**config.mk**
```make
export PLATFORM = ihp-sg13g2
export DESIGN_NAME = regfile_wb_arbiter_flat
export DESIGN_NICKNAME = d
export VERILOG_FILES = /design/src/rtl/regfile_wb_arbiter_if.sv /design/src/rtl/regfile_wb_arbiter.sv /design/src/flat_wrapper.sv
export SDC_FILE = /design/constraint.sdc
export NUM_CORES = 1
export LEC_CHECK = 0
export ABC_AREA = 1
export BUFFER_PORTS_ARGS = -buffer_cell sg13g2_buf_1
export CAP_MARGIN = 15
export CORE_MARGIN = 30
export CORE_UTILIZATION = 45
export CTS_CLUSTER_DIAMETER = 60
export CTS_CLUSTER_SIZE = 6
export DETAILED_ROUTE_END_ITERATION = 7
export GPL_TIMING_DRIVEN = 0
export PLACE_DENSITY = 0.75
export SETUP_SLACK_MARGIN = 0.05
export SLEW_MARGIN = 30
export SYNTH_ARGS = -nofsm -noshare
export SYNTH_HDL_FRONTEND = slang
export SYNTH_SLANG_ARGS = --single-unit
```
**constraint.sdc**
```tcl
create_clock -name clk -period 2.1 [get_ports clk]
set_input_delay 0.105 -clock clk [delete_from_list [all_inputs] [get_ports clk]]
set_output_delay 0.105 -clock clk [all_outputs]
set_load 0.02 [all_outputs]
```
**src/rtl/regfile_wb_arbiter_if.sv**
```systemverilog
// Writeback bus between the two writeback sources, decode and the
// regfile_wb_arbiter. The slave modport is the arbiter's view; the master
// modport is the view of the surrounding pipeline (requesters, decode, regfile).
interface regfile_wb_arbiter_if;
  // ALU (single-cycle) writeback channel
  logic        a_valid;
  logic [4:0]  a_addr;
  logic [31:0] a_data;
  logic        a_ready;
  // Long-latency writeback channel
  logic        b_valid;
  logic [4:0]  b_addr;
  logic [31:0] b_data;
  logic        b_ready;
  // Long-latency issue from decode
  logic        issue_valid;
  logic [4:0]  issue_addr;
  logic        issue_ready;
  // Decode hazard lookup
  logic [4:0]  read_addr1;
  logic [4:0]  read_addr2;
  logic        hazard1;
  logic        hazard2;
  // Registered regfile write port
  logic        regfile_wren;
  logic [4:0]  write_addr3;
  logic [31:0] regfile_data_in3;

  modport slave (
    input  a_valid, a_addr, a_data,
    output a_ready,
    input  b_valid, b_addr, b_data,
    output b_ready,
    input  issue_valid, issue_addr,
    output issue_ready,
    input  read_addr1, read_addr2,
    output hazard1, hazard2,
    output regfile_wren, write_addr3, regfile_data_in3
  );

  modport master (
    output a_valid, a_addr, a_data,
    input  a_ready,
    output b_valid, b_addr, b_data,
    input  b_ready,
    output issue_valid, issue_addr,
    input  issue_ready,
    output read_addr1, read_addr2,
    input  hazard1, hazard2,
    input  regfile_wren, write_addr3, regfile_data_in3
  );
endinterface

```
**src/rtl/regfile_wb_arbiter.sv**
```systemverilog
// Writeback arbiter and pending-write scoreboard for the 32x32 regfile's
// single write port. Source A (ALU) and source B (long latency) compete for
// one registered write per cycle; a 32-bit busy vector tracks registers with
// an outstanding B result so decode can stall on RAW hazards.
//
// Build option: define WB_ARB_RR_EN for round-robin arbitration on conflict
// (the first conflict after reset goes to A). Without it, A always wins a
// conflict and no pointer flop exists.
module regfile_wb_arbiter (
  input  logic                  clk,
  input  logic                  rst,
  regfile_wb_arbiter_if.slave   wb_io
);

  // Grant / accept strobes for the current cycle
  logic        a_gnt_s;
  logic        b_gnt_s;
  logic        issue_acc_s;

  // Registered write stage
  logic        wren_q,  wren_d;
  logic [4:0]  waddr_q, waddr_d;
  logic [31:0] wdata_q, wdata_d;
  logic        src_b_q, src_b_d;

  // Scoreboard
  logic [31:0] busy_q, busy_d;
  logic [31:0] clr_mask_s;
  logic [31:0] set_mask_s;

`ifdef WB_ARB_RR_EN
  // 1 = B was granted most recently (also the reset value, so A wins first)
  logic        last_b_q, last_b_d;
`endif

  // Arbitrate between A and B; at most one grant per cycle
  always_comb begin
    a_gnt_s = 1'b0;
    b_gnt_s = 1'b0;
    case ({wb_io.a_valid, wb_io.b_valid})
      2'b10: a_gnt_s = 1'b1;
      2'b01: b_gnt_s = 1'b1;
      2'b11: begin
`ifdef WB_ARB_RR_EN
        if (last_b_q) begin
          a_gnt_s = 1'b1;
        end else begin
          b_gnt_s = 1'b1;
        end
`else
        a_gnt_s = 1'b1;
`endif
      end
      default: begin
        a_gnt_s = 1'b0;
        b_gnt_s = 1'b0;
      end
    endcase
  end

`ifdef WB_ARB_RR_EN
  // Round-robin pointer next state: moves only when something is granted
  always_comb begin
    last_b_d = last_b_q;
    if (b_gnt_s) begin
      last_b_d = 1'b1;
    end else if (a_gnt_s) begin
      last_b_d = 1'b0;
    end else begin
      last_b_d = last_b_q;
    end
  end

  // Round-robin pointer register
  always_ff @(posedge clk or posedge rst) begin
    if (rst) begin
      last_b_q <= 1'b1;
    end else begin
      last_b_q <= last_b_d;
    end
  end
`endif

  // Write-stage next state: capture the granted request; x0 is consumed silently
  always_comb begin
    wren_d  = 1'b0;
    waddr_d = waddr_q;
    wdata_d = wdata_q;
    src_b_d = 1'b0;
    if (a_gnt_s) begin
      if (wb_io.a_addr != 5'd0) begin
        wren_d  = 1'b1;
        waddr_d = wb_io.a_addr;
        wdata_d = wb_io.a_data;
      end else begin
        wren_d  = 1'b0;
      end
      src_b_d = 1'b0;
    end else if (b_gnt_s) begin
      if (wb_io.b_addr != 5'd0) begin
        wren_d  = 1'b1;
        waddr_d = wb_io.b_addr;
        wdata_d = wb_io.b_data;
      end else begin
        wren_d  = 1'b0;
      end
      src_b_d = 1'b1;
    end else begin
      wren_d  = 1'b0;
      src_b_d = 1'b0;
    end
  end

  // Write-stage registers driving the regfile port
  always_ff @(posedge clk or posedge rst) begin
    if (rst) begin
      wren_q  <= 1'b0;
      waddr_q <= 5'd0;
      wdata_q <= 32'd0;
      src_b_q <= 1'b0;
    end else begin
      wren_q  <= wren_d;
      waddr_q <= waddr_d;
      wdata_q <= wdata_d;
      src_b_q <= src_b_d;
    end
  end

  // Scoreboard next state: clear on a committed B write, set on issue (set wins)
  always_comb begin
    issue_acc_s = wb_io.issue_valid & ~busy_q[wb_io.issue_addr];
    if (wren_q && src_b_q) begin
      clr_mask_s = 32'd1 << waddr_q;
    end else begin
      clr_mask_s = 32'd0;
    end
    if (issue_acc_s) begin
      set_mask_s = 32'd1 << wb_io.issue_addr;
    end else begin
      set_mask_s = 32'd0;
    end
    busy_d = ((busy_q & ~clr_mask_s) | set_mask_s) & 32'hFFFF_FFFE;
  end

  // Scoreboard register
  always_ff @(posedge clk or posedge rst) begin
    if (rst) begin
      busy_q <= 32'd0;
    end else begin
      busy_q <= busy_d;
    end
  end

  // Handshake and hazard outputs are combinational lookups; bit 0 is never busy
  assign wb_io.a_ready          = a_gnt_s;
  assign wb_io.b_ready          = b_gnt_s;
  assign wb_io.issue_ready      = ~busy_q[wb_io.issue_addr];
  assign wb_io.hazard1          = busy_q[wb_io.read_addr1];
  assign wb_io.hazard2          = busy_q[wb_io.read_addr2];
  assign wb_io.regfile_wren     = wren_q;
  assign wb_io.write_addr3      = waddr_q;
  assign wb_io.regfile_data_in3 = wdata_q;

endmodule

```
**src/flat_wrapper.sv**
```systemverilog
// flat-port wrapper written by rule: the top's interface ports become plain ports
module regfile_wb_arbiter_flat 
  (clk, rst, wb_io_a_valid, wb_io_a_addr, wb_io_a_data, wb_io_a_ready, wb_io_b_valid, wb_io_b_addr, wb_io_b_data, wb_io_b_ready, wb_io_issue_valid, wb_io_issue_addr, wb_io_issue_ready, wb_io_read_addr1, wb_io_read_addr2, wb_io_hazard1, wb_io_hazard2, wb_io_regfile_wren, wb_io_write_addr3, wb_io_regfile_data_in3);
  regfile_wb_arbiter_if wb_io_i ();
  input  logic clk;
  input  logic rst;
  input wire logic [$bits(wb_io_i.a_valid)-1:0] wb_io_a_valid;
  input wire logic [$bits(wb_io_i.a_addr)-1:0] wb_io_a_addr;
  input wire logic [$bits(wb_io_i.a_data)-1:0] wb_io_a_data;
  output wire logic [$bits(wb_io_i.a_ready)-1:0] wb_io_a_ready;
  input wire logic [$bits(wb_io_i.b_valid)-1:0] wb_io_b_valid;
  input wire logic [$bits(wb_io_i.b_addr)-1:0] wb_io_b_addr;
  input wire logic [$bits(wb_io_i.b_data)-1:0] wb_io_b_data;
  output wire logic [$bits(wb_io_i.b_ready)-1:0] wb_io_b_ready;
  input wire logic [$bits(wb_io_i.issue_valid)-1:0] wb_io_issue_valid;
  input wire logic [$bits(wb_io_i.issue_addr)-1:0] wb_io_issue_addr;
  output wire logic [$bits(wb_io_i.issue_ready)-1:0] wb_io_issue_ready;
  input wire logic [$bits(wb_io_i.read_addr1)-1:0] wb_io_read_addr1;
  input wire logic [$bits(wb_io_i.read_addr2)-1:0] wb_io_read_addr2;
  output wire logic [$bits(wb_io_i.hazard1)-1:0] wb_io_hazard1;
  output wire logic [$bits(wb_io_i.hazard2)-1:0] wb_io_hazard2;
  output wire logic [$bits(wb_io_i.regfile_wren)-1:0] wb_io_regfile_wren;
  output wire logic [$bits(wb_io_i.write_addr3)-1:0] wb_io_write_addr3;
  output wire logic [$bits(wb_io_i.regfile_data_in3)-1:0] wb_io_regfile_data_in3;
  assign wb_io_i.a_valid = wb_io_a_valid;
  assign wb_io_i.a_addr = wb_io_a_addr;
  assign wb_io_i.a_data = wb_io_a_data;
  assign wb_io_a_ready = wb_io_i.a_ready;
  assign wb_io_i.b_valid = wb_io_b_valid;
  assign wb_io_i.b_addr = wb_io_b_addr;
  assign wb_io_i.b_data = wb_io_b_data;
  assign wb_io_b_ready = wb_io_i.b_ready;
  assign wb_io_i.issue_valid = wb_io_issue_valid;
  assign wb_io_i.issue_addr = wb_io_issue_addr;
  assign wb_io_issue_ready = wb_io_i.issue_ready;
  assign wb_io_i.read_addr1 = wb_io_read_addr1;
  assign wb_io_i.read_addr2 = wb_io_read_addr2;
  assign wb_io_hazard1 = wb_io_i.hazard1;
  assign wb_io_hazard2 = wb_io_i.hazard2;
  assign wb_io_regfile_wren = wb_io_i.regfile_wren;
  assign wb_io_write_addr3 = wb_io_i.write_addr3;
  assign wb_io_regfile_data_in3 = wb_io_i.regfile_data_in3;
  regfile_wb_arbiter u_core (.clk(clk), .rst(rst), .wb_io(wb_io_i));
endmodule
```
* After elaboration in Yosys (flattened, before gate mapping) *
Cells that the tools add are included.

cells by class
  mux-type cells = 24
  equal/unequal tests = 4
  $lt $le $gt $ge = 3
  reduce and logical (&&, ||, !) cells = 7
  shifts and indexed selects = 2
  bitwise logic cells = 5

operator list
  operator                                             count
  2-to-1 mux 32 bit                                    6
  << shifter 1 x 5 -> 32 bit, first input constant     2
  bitwise AND 32 bit                                   1
  inverter 32 bit                                      1
  OR 32 bit                                            1
  2-to-1 mux 5 bit                                     4
  < comparator 5 x 6 -> 1 bit, second input constant   3
  binary-select mux 1 bit (select 5 bit)               3
  2-to-1 mux 1 bit                                     11
  nonzero test 5 bit                                   2
  equality test 2 bit, second input constant           2
  nonzero test 2 bit                                   2
  AND reduction 3 bit                                  1
  equality test 2 x 1 -> 1 bit, second input constant  1
  != test 2 x 1 -> 1 bit, second input constant        1
  OR reduction 2 bit                                   1
  bitwise AND 1 bit                                    1
  logical AND 1 bit                                    1
  inverter 1 bit                                       1

storage, ports and cells
  output and inout bits = 43
  logic and storage cells = 50
  bits in registers = 70
  bits of input ports = 94

* Depth between registers and ports, before layout *
Gate-level depths: netlist (run 1).

  word-level depth = 6
  mapped depth = 14

* Worst setup path before layout (run 1) *
OpenSTA, ideal clock, no wires.

  path kind = in2reg
  from = input wb_io_issue_addr[1]
  to = register u_core.busy_q[15]
  slack = 1.019 ns
  data arrival time = 0.958 ns
  buffers on the path = 3
  setup time = 0.123 ns
  stages = 14
  cell sequence = buf_16 -> nor2_2 -> buf_8 -> inv_4 -> nor2_2 -> nor2_2 -> nand2_2 -> nor2b_1 -> nor2b_2 -> nand2_2 -> nand2_2 -> nand2_2 -> buf_8 -> o21ai_1

on the way
  longest elaborated chain between the ends = 6
  elaborated cells between the ends (all ways) = 7
  classes of those cells = 1 x shift; 3 x mux; 3 x bitwise

ends and longest elaborated chain
  what                                    RTL line                   source
  from (decl)                             flat_wrapper.sv:16         input wire logic [$bits(wb_io_i.issue_addr)-1:0] wb_io_issue_addr;
  binary-select mux 1 bit (select 5 bit)  --
  2-to-1 mux 1 bit                        --
  inverter 1 bit                          --
  named net wb_io_issue_ready             flat_wrapper.sv:17         output wire logic [$bits(wb_io_i.issue_ready)-1:0] wb_io_issue_ready;
  bitwise AND 1 bit                       regfile_wb_arbiter.sv:131  issue_acc_s = wb_io.issue_valid & ~busy_q[wb_io.issue_addr];
  2-to-1 mux 32 bit                       regfile_wb_arbiter.sv:137  if (issue_acc_s) begin
  OR 32 bit                               regfile_wb_arbiter.sv:142  busy_d = ((busy_q & ~clr_mask_s) | set_mask_s) & 32'hFFFF_FFFE;
  named net u_core.busy_d[15]             regfile_wb_arbiter.sv:27   logic [31:0] busy_q, busy_d;
  to (signal assigned)                    regfile_wb_arbiter.sv:150  busy_q <= busy_d;
  to (decl)                               regfile_wb_arbiter.sv:27

The timed path passes the listed nets, and every way through them passes these cells. The select of a mux whose other input is x is not followed.
A chain may end at the register's enable or synchronous reset.

* Worst setup path in the final report (run 1) *
  from = input wb_io_a_valid
  to = register u_core.wdata_q[14] (netlist: u_core.wb_io.regfile_data_in3[14])

on the way
  longest elaborated chain between the ends = 5
  elaborated cells between the ends (all ways) = 11
  classes of those cells = 4 x eq/ne; 3 x mux; 4 x reduce/logical

ends and longest elaborated chain
  what                                                                                  RTL line                   source
  from (decl)                                                                           flat_wrapper.sv:7          input wire logic [$bits(wb_io_i.a_valid)-1:0] wb_io_a_valid;
  equality test 2 bit                                                                   regfile_wb_arbiter.sv:40   case ({wb_io.a_valid, wb_io.b_valid})
  OR reduction 2 bit (no source line)                                                   --
  2-to-1 mux 1 bit                                                                      regfile_wb_arbiter.sv:40
  != test 2 x 1 -> 1 bit (no source line) / nonzero test 2 bit (equally long branches)  --
  AND reduction 3 bit (no source line)                                                  --
  to (signal assigned)                                                                  regfile_wb_arbiter.sv:124  wdata_q <= wdata_d;
  to (decl)                                                                             regfile_wb_arbiter.sv:23   logic [31:0] wdata_q, wdata_d;

Several ways; a longest one is shown, not always the timed one.

==> results of run 1 <==
## sequential cells by signal (all words and copies together) (netlist names)
register / cells
u_core.busy_q: 31
u_core.src_b_q: 1
u_core.wb_io.regfile_data_in3: 32
u_core.wb_io.regfile_wren: 1
u_core.wb_io.write_addr3: 5
## cell usage in the layout (no fill, tap or decap)
cell           instances
buf_1                213
o21ai_1              119
nand2_1               75
a21oi_1               70
dfrbpq_1              70
inv_1                 49
nor2_1                48
nand2b_1              35
dlygate4sd3_1         28
nand4_1               26
nand3_1               22
buf_8                 20
nor2_2                14
nand2_2               11
buf_2                  8
nor3_1                 7
buf_4                  5
a22oi_1                5
nor2b_1                4
a221oi_1               2
buf_16                 2
inv_8                  2
a21oi_2                2
inv_4                  2
inv_2                  2
nand3b_1               2
and2_1                 2
nor4_1                 1
nor2b_2                1
nor3_2                 1
## through the flow
| stage | setup slack (ns) | power (mW) |
|---|---|---|
| after floorplan | 0.566 | 2.61 |
| final | 0.373 | 3.91 |
| after detailed placement | 0.215 | 2.91 |
| after global placement | 0.0384 | 2.86 |
| after global routing | 0.196 | 4.07 |
| after CTS | 0.393 | 3.90 |
## worst min-delay path, stage by stage
cell	delay, ns
buf_1	0.05
o21ai_1	0.09
a21oi_1	0.06
## cell type report
cell class	count	share of cell area
multi-input combinational	447	0.380
inverter	45	0.0272
sequential	70	0.328
clock buffer	17	0.0375
clock inverter	10	0.00521
timing repair buffer	211	0.171
buffer	48	0.0510
## final timing paths
| path | startpoint | endpoint | slack, ns | cells after the start |
|---|---|---|---|---|
| worst max-delay path | wb_io_a_valid | u_core.wb_io.regfile_data_in3[14] | 0.37 | 14 |
| worst min-delay path | wb_io_a_data[20] | u_core.wb_io.regfile_data_in3[20] | 0.01 | 3 |
| worst max register to register | u_core.busy_q[22] | u_core.busy_q[30] | 0.64 | 13 |
| worst min register to register | u_core.busy_q[9] | u_core.busy_q[9] | 0.30 | 2 |
| max in group asynchronous | rst | u_core.wb_io.regfile_data_in3[2] | 1.11 | 6 |
| min in group asynchronous | rst | u_core.busy_q[8] | 0.24 | 3 |
## cells in the mapped netlist
cell      count  area [um^2]
inv_1        39          212
nand4_1      26          283
inv_2         2         14.5
and2_1        2         18.1
nor2b_1       4         36.3
nand3_1      22          200
a22oi_1       5         54.2
a21oi_2       2         29.0
a21oi_1      70          635
inv_4         2         21.8
dfrbpq_1     70         3430
buf_2         8         72.6
nand3b_1      2         25.4
buf_4         4         58.1
nor2_2       14          152
buf_8         4         94.3
nor2_1       48          348
a221oi_1      2         29.0
nand2_2      11          120
inv_8         2         36.3
buf_1        30          218
nand2_1      75          544
nor4_1        1         10.9
nor2b_2       1         12.7
buf_16        2         90.7
nand2b_1     35          318
nor3_1        7         63.5
o21ai_1     119         1080
nor3_2        1         16.3
## cells by family after synthesis
kind of cell           after synthesis  share of synthesized area
AOI/OAI and AO/OA                  198                      0.222
buffers and inverters               93                     0.0995
DFF                                 70                      0.417
and+or+nand+nor                    249                      0.261
## power by group through the flow
stage	Clock, mW	Combinational [mW]	Sequential [mW]
after global routing	1.03	0.829	2.22
after CTS	0.971	0.738	2.20
after global placement	0	0.651	2.21
after detailed placement	0	0.704	2.21
after floorplan	0	0.417	2.19
final	0.960	0.753	2.20
## routing by layer
| metal | vias up | global-route usage | share of wire |
|---|---|---|---|
| Metal4 | 4 | 0.00377 | 0.073 |
| Metal2 | 2514 | 0.206 | 0.45 |
| Metal5 | - | 0 | 0.0012 |
| Metal3 | 308 | 0.146 | 0.47 |
| Metal1 | 2595 | - | - |
## repair_timing
action / CTS / global route
setup buffers: 0 / 0
endpoints found under the hold margin: 28 / 0
hold buffers: 28 / 0
==> results.tsv, run 1 <==
metric	value	unit
stdcell_area	10500	um^2
final_core_util	0.586	
maxSlewViolCount	0	
swShare	0.253	
ys_seq_area_frac	0.417	
wirelength	25200	um
skew	0.00303	ns
fin_crit	1.73	ns
wl_metal4	1840	um
clkPwrFrac	0.245	
fp-row-count	35	
cp_max_fo	8	
peakVddDrop	4360	uV
clkLatencyLatePin	0.33	ns
ys_types	29	
ys_warn_count	1	
slew_headroom	0.891	
syn_nets	704	
cpPeakStageDelay	0.36	ns
share_seq_of_total_power	0.562	
route.metal3.wl	12000	um
vias_per_cell	6.39	
final.period_utilization	0.822	
hold_viol	0	
final_net_count	934	
p_per_area	374	nW/um^2
grt_max_degree	17	
ctsResizeCount	0	
cts_tree	built	
die_area	38100	um^2
antenna_found_initial	0	
top_level_ports	137	
io_buffers	129	
fillers	985	
multi_input_area	3980	um^2
worstHoldPathType	in2reg	
vias	5421	
cts.sinks	70	
clock.fmax	0.579	GHz
clockBufferDepth	2	
diodes	0	
crit_chain	dlygate4sd3_1 -> buf_2 -> buf_1 -> inv_1 -> nand2b_1 -> nor2_1 -> a221oi_1 -> buf_1 -> buf_8 -> buf_1 -> buf_4 -> buf_1 -> nor2_1 -> a21oi_1	
combPwrFrac	0.193	
cts-root-buf	buf_4	
htreeDepth	4	
placed_area	9550	um^2
end_kind	flop	
avgSynthCellArea	13.5	um^2
grt.overflow.total	0	
dieWidth	195	um
wl_per_cell	29.7	um
crit_family	buffers and inverters	
grt_pass1_wl	38000	um
drv_fanout	1	
area_growth	27.1	%
instances_no_fill	848	
drtIter0Drc	441	
rsz0062_at_grt	no	
p_switching	0.991	mW
numPlacedInstances	793	
crit_top_cell	buf_1	
synth_cells	610	
tapCellCount	0	
worstSetupPathType	in2reg	
cp_slowest_cell	dlygate4sd3_1	
worstPathBufferInverterCount	9	
wl_metal2	11400	um
violations	max-fanout violations	
clk_pin_slew_worst_paths	0.03	ns
dr.pass1.iters	5	
die_y	195	um
whs	0.0136	ns
drc	0	
cap_violations	0	
dp_hpwl	19900	um
start_kind	primary input	
p_int	2.92	mW
tightest_slew	0.274	ns
synth_seq_cells	70	
start_util	0.461	
first_global_vias	5327	
power_leakage	526	nW
cts_buffers	17	
status	finished with violations	
crit_required	2.30	ns
tns	0	ns
grt_usage	0.0872	
drt.antenna.violating_nets	0	
drive_gt1_frac	0.0825	
synth_area	8220	um^2
gp_congestion	0.622	
crit_arrival	1.93	ns
seq_area	3430	um^2
core-area	17800	um^2
finalSetupViolCount	0	
(Power assumes the default switching activity.)
==> run 2: changes to the inputs <==
Settings changed: ABC_AREA 1 to 0, PLACE_DENSITY 0.75 to 0.76.
Clock period 2.1 ns to 1.75 ns, I/O delays scaled along.
==> run 2 against run 1 <==
Effect of this change:
- the flow still finishes with violations (max-fanout violations)
- clock power increased by 23%
- synthesized cell count fell by 29%
- first-iteration DRC count decreased by 29%
- worst hold slack improved by 0.0014 ns
- critical path type unchanged
- largest cell class unchanged
- largest power group unchanged
==> results.tsv, run 2 <==
metric	value	unit
status	finished with violations	
violations	max-fanout violations	
first_global_vias	4456	
io_buffers	127	
grt.overflow.total	0	
synth-main-ff-cell	dfrbpq_1	
synth_mux_area_frac	0.137	
vias_per_cell	6.69	
drive_gt1_frac	0.0765	
die_y	189	um
syn_nets	528	
cts_buffers	17	
final_net_count	766	
seq_area	3430	um^2
synthTopCellsByCount	a21oi_1, dfrbpq_1, o21ai_1	
area_growth	33.9	%
die_area	35800	um^2
drv_fanout	1	
layout_common_cells	buf_1, a21oi_1, dfrbpq_1, o21ai_1, dlygate4sd3_1	
combPwrFrac	0.214	
largest_register_ffs	32	
final.setup.worst_slack	0.236	ns
diodes	0	
hold_viol	0	
clkLatencyLatePin	0.33	ns
swShare	0.237	
grt_usage	0.0851	
dieWidth	189	um
finalSetupViolCount	0	
multi_input_area	3630	um^2
end_kind	flop	
crit_top_cell	buf_1	
cts_tree	built	
top_level_ports	137	
stdcell_area	10100	um^2
tapCellCount	0	
dr.pass1.iters	4	
ys_types	28	
clkPwrFrac	0.240	
crit_chain	dlygate4sd3_1 -> buf_1 -> or4_1 -> o21ai_1 -> o21ai_1 -> buf_2 -> buf_8 -> buf_1 -> buf_4 -> buf_1 -> a21oi_1	
cts.sinks	70	
synth_xor_xnor_area_share	0	
ys_seq_area_frac	0.456	
worstHoldPathType	in2reg	
synth_largest_area_cell	dfrbpq_1	
place_ws	0.269	ns
synth_seq_cells	70	
start_util	0.455	
synth_comb_area_leader	compound AO/OA/AOI/OAI gates	
grt_util_metal2	0.210	
avgSynthCellArea	17.3	um^2
power_leakage	487	nW
synth.most_common_cell	a21oi_1	
synth_cells	434	
rrSetupSlack	0.72	ns
grt_max_degree	17	
whs	0.0150	ns
peakVddDrop	4280	uV
worstSetupPathType	in2reg	
final_core_util	0.609	
synthTopCellsByArea	dfrbpq_1, a21oi_1, mux4_1, o21ai_1, nor2b_1	
final.period_utilization	0.865	
maxSlewViolCount	0	
cts-root-buf	buf_4	
fp-row-count	34	
synth_compound_area_frac	0.180	
ys_warn_count	1	
placed_area	8700	um^2
clock.fmax	0.660	GHz
drt.antenna.violating_nets	0	
fin_crit	1.51	ns
clk_pin_slew_worst_paths	0.03	ns
wl_per_cell	33.6	um
dp_hpwl	16900	um
layout_commonest_cell	buf_1	
p_per_area	488	nW/um^2
gp_congestion	0.617	
rsz0062_at_grt	no	
share_seq_of_total_power	0.546	
busiest_layer	Metal2	
drtIter0Drc	313	
cp_max_fo	8	
synth-simple-area-share	0.165	
synth_area	7520	um^2
vias	4549	
postCtsSetupBuffers	0	
cp_slowest_cell	dlygate4sd3_1	
slew_headroom	0.833	
metal3_usage	0.134	
p_switching	1.17	mW
clockBufferDepth	2	
cpPeakStageDelay	0.38	ns
core-area	16500	um^2
skew	0.00427	ns
tightest_slew	0.419	ns
htreeDepth	4	
grt.metal4_usage	0.00504	
cap_violations	0	
start_kind	primary input	
crit_arrival	1.71	ns
grt_pass1_wl	33900	um
fillers	824	
synth.top_cell.area_share	0.456	
p_int	3.75	mW
antenna_found_initial	0	
crit_required	1.95	ns
wirelength	22900	um
drc	0	
run 2: changes by cell type after synthesis, sizes merged, moves of 18 or more:
cell | before | now
mux2 | 0 | 18
nand2b | 35 | 15
inv | 45 | 3
mux4 | 0 | 18
nand2 | 86 | 11
nor2b | 5 | 49
nor2 | 62 | 42
o21ai | 119 | 66
nand4 | 26 | 1
run 2: worst paths after layout:
check                                                        from                                 to  cells after the start
worst max-delay path                              wb_io_a_addr[2]  u_core.wb_io.regfile_data_in3[15]                     11
worst min-delay path                             wb_io_b_data[28]  u_core.wb_io.regfile_data_in3[28]                      4
worst max register to register                  u_core.busy_q[31]                  u_core.busy_q[31]                      5
worst min register to register  u_core.wb_io.regfile_data_in3[28]  u_core.wb_io.regfile_data_in3[28]                      2
max in group asynchronous                                     rst                  u_core.busy_q[15]                      6
min in group asynchronous                                     rst   u_core.wb_io.regfile_data_in3[2]                      4
run 2: per-layer routing:
metal	up-vias	wire, um	part of all wire
Metal3	262	10400	0.45
Metal2	2175	11000	0.48
Metal5	-	15	0.00066
Metal1	2105	-	-
Metal4	7	1480	0.065
run 2: final cells by class:
| type | instances | share of cell area |
|---|---|---|
| Buffer | 35 | 0.0447 |
| Clock buffer | 17 | 0.0389 |
| Clock inverter | 10 | 0.00540 |
| Inverter | 3 | 0.00162 |
| Multi-Input combinational cell | 326 | 0.360 |
| Sequential cell | 70 | 0.340 |
| Timing Repair Buffer | 219 | 0.209 |
run 2: power by group through the flow:
stage,registers [mW],clock network [mW],logic [mW]
3_3_place_gp,2.69,0,0.894
3_5_place_dp,2.69,0,0.942
4_1_cts,2.68,1.19,1.03
5_1_grt,2.71,1.26,1.14
2_1_floorplan,2.70,0,0.603
6_report,2.68,1.18,1.05
run 2: timing repair:
| action | CTS | global route |
|---|---|---|
| hold buffers | 57 | 0 |
| resized for setup | 0 | 0 |
| setup endpoints to repair | 0 | 0 |
| endpoints found under the hold margin | 38 | 0 |
run 2: cells by family after synthesis:
logic type,count (synthesis)
compound gates,148
simple gates,142
flops,70
buf+inv,38
mux,36
run 2: per-stage QoR:
step                instances  setup TNS, ns  total power [mW]
floorplan                 434              0              3.30
global placement          561         -16.12              3.58
detailed placement        596              0              3.64
CTS                       680              0              4.90
global route              680              0              5.11
finish                    680              0              4.92
run 2: critical path: cells and delay by family:
kind | cells | cell delay, ns
buffers and inverters | 7 | 1.13
AO/OA/AOI/OAI | 3 | 0.28
AND/OR/NAND/NOR | 1 | 0.21
==> run 3: changes to the inputs <==
Settings changed: CORE_MARGIN 30 to 20, SKIP_CTS_REPAIR_TIMING set to 1.
==> run 3 against run 2 <==
Effect of this change:
- the run ends with negative hold slack, max-fanout violations unresolved
- count of clock-buffer cells in the layout did not move
- sequential cell count did not move
- wire length fell by 6.4%
- largest power group unchanged
- register-to-register slack got worse by 0.02 ns
- via count fell by 3.3%
==> results.tsv, run 3 (synthesis gave the netlist of run 2 again) <==
metric	value	unit
peakVddDrop	6220	uV
p_int	3.75	mW
wl_metal4	1350	um
tapCellCount	0	
hold_path.startpoint	wb_io_a_data[25]	
maxSlewViolCount	0	
instances_no_fill	678	
rrSetupSlack	0.70	ns
gp_congestion	0.619	
r2r_cells	5	
worstSetupPathType	in2reg	
drive_gt1_frac	0.0767	
layout_common_cells	buf_1, a21oi_1, dfrbpq_1, o21ai_1, dlygate4sd3_1	
cts_tree	built	
hold_viol	1	
first_global_vias	4032	
cp_slowest_cell	dlygate4sd3_1	
drc	0	
final.setup.worst_slack	0.221	ns
whs_endpoint	u_core.wb_io.regfile_data_in3[25]	
io_buffers	127	
wl_per_cell	31.6	um
final_net_count	764	
start_util	0.469	
antenna_found_initial	0	
slew_headroom	0.847	
worstHoldPathType	in2reg	
crit_top_cell	buf_1	
clk_pin_slew_worst_paths	0.03	ns
power_leakage	458	nW
clock.fmax	0.654	GHz
cap_violations	0	
vias	4400	
violations	negative hold slack, max-fanout violations	
crit_chain	dlygate4sd3_1 -> buf_1 -> or4_1 -> o21ai_1 -> o21ai_1 -> buf_2 -> buf_8 -> buf_1 -> buf_8 -> buf_1 -> nor2_1 -> a21oi_1	
crit_required	1.96	ns
dr.pass1.iters	5	
status	finished with violations	
htreeDepth	4	
start_kind	primary input	
fp-row-count	33	
largest_register_ffs	32	
timing.rr.start	u_core.busy_q[31]	
fin_crit	1.53	ns
numPlacedInstances	596	
swShare	0.234	
grt_max_degree	17	
rsz0062_at_grt	no	
share_seq_of_total_power	0.549	
core-area	16000	um^2
seq_area	3430	um^2
hold_depth	3	
vias_per_cell	6.49	
crit_arrival	1.74	ns
multi_input_area	3630	um^2
die_y	169	um
end_kind	flop	
cts_buffers	17	
wirelength	21400	um
die_area	28700	um^2
clockBufferDepth	2	
skew	0.00494	ns
place_ws	0.279	ns
cts-root-buf	buf_4	
final_core_util	0.626	
cp-startpoint	wb_io_a_addr[2]	
layout_commonest_cell	buf_1	
top_level_ports	137	
wl_metal2	10700	um
clkPwrFrac	0.238	
finalSetupViolCount	0	
dp_hpwl	15100	um
dieWidth	169	um
drv_fanout	1	
cp_max_fo	8	
grt_usage	0.0876	
grt.overflow.total	0	
p_per_area	487	nW/um^2
final.period_utilization	0.874	
clkLatencyLatePin	0.33	ns
tightest_slew	0.383	ns
area_growth	33.5	%
cts.sinks	70	
diodes	0	
p_switching	1.14	mW
whs	-0.00204	ns
combPwrFrac	0.214	
route.metal3.wl	9360	um
drt.antenna.violating_nets	0	
grt_pass1_wl	27800	um
cpPeakStageDelay	0.36	ns
tns	0	ns
fillers	777	
drtIter0Drc	314	
timing.rr.end	u_core.busy_q[28]	
## run 3: worst max-delay path by stage
stage                                              endpoint  slack [ns]  cells after the start
after global routing                      wb_io_issue_ready        0.19                      8
after floorplan                           u_core.busy_q[10]        0.23                      1
after global placement     u_core.wb_io.regfile_data_in3[4]       -0.25                      2
after detailed placement                  wb_io_issue_ready        0.28                      8
after CTS                                 wb_io_issue_ready        0.28                      8
final                     u_core.wb_io.regfile_data_in3[22]        0.22                     12
## run 3: metrics by stage
| step | instance area [um^2] | total power, mW |
|---|---|---|
| floorplan | 7520 | 3.30 |
| global placement | 8440 | 3.58 |
| detailed placement | 8700 | 3.63 |
| CTS | 9140 | 4.80 |
| global route | 10000 | 5.08 |
| finish | 10000 | 4.89 |
## run 3: per-layer routing
layer | GRT usage | up-vias | part of all wire
Metal1 | - | 2097 | -
Metal3 | 0.148 | 213 | 0.44
Metal5 | 0 | - | 0
Metal4 | 0.00336 | 0 | 0.063
Metal2 | 0.206 | 2090 | 0.50
## run 3: worst max-delay path: cells and delay by family
family / cells / cell delay (ns)
buf+inv: 7 / 1.08
compound gates: 3 / 0.24
simple gates: 2 / 0.33
## run 3: power groups by stage
stage / registers (mW) / logic, mW / clock network [mW]
4_1_cts: 2.68 / 0.937 / 1.18
6_report: 2.68 / 1.04 / 1.16
3_5_place_dp: 2.69 / 0.933 / 0
2_1_floorplan: 2.70 / 0.603 / 0
3_3_place_gp: 2.69 / 0.886 / 0
5_1_grt: 2.71 / 1.12 / 1.25
## run 3: cell type report
class	count	area share
Multi-Input combinational cell	326	0.361
Sequential cell	70	0.342
Timing Repair Buffer	217	0.207
Buffer	35	0.0448
Clock buffer	17	0.0390
Clock inverter	10	0.00542
Inverter	3	0.00163
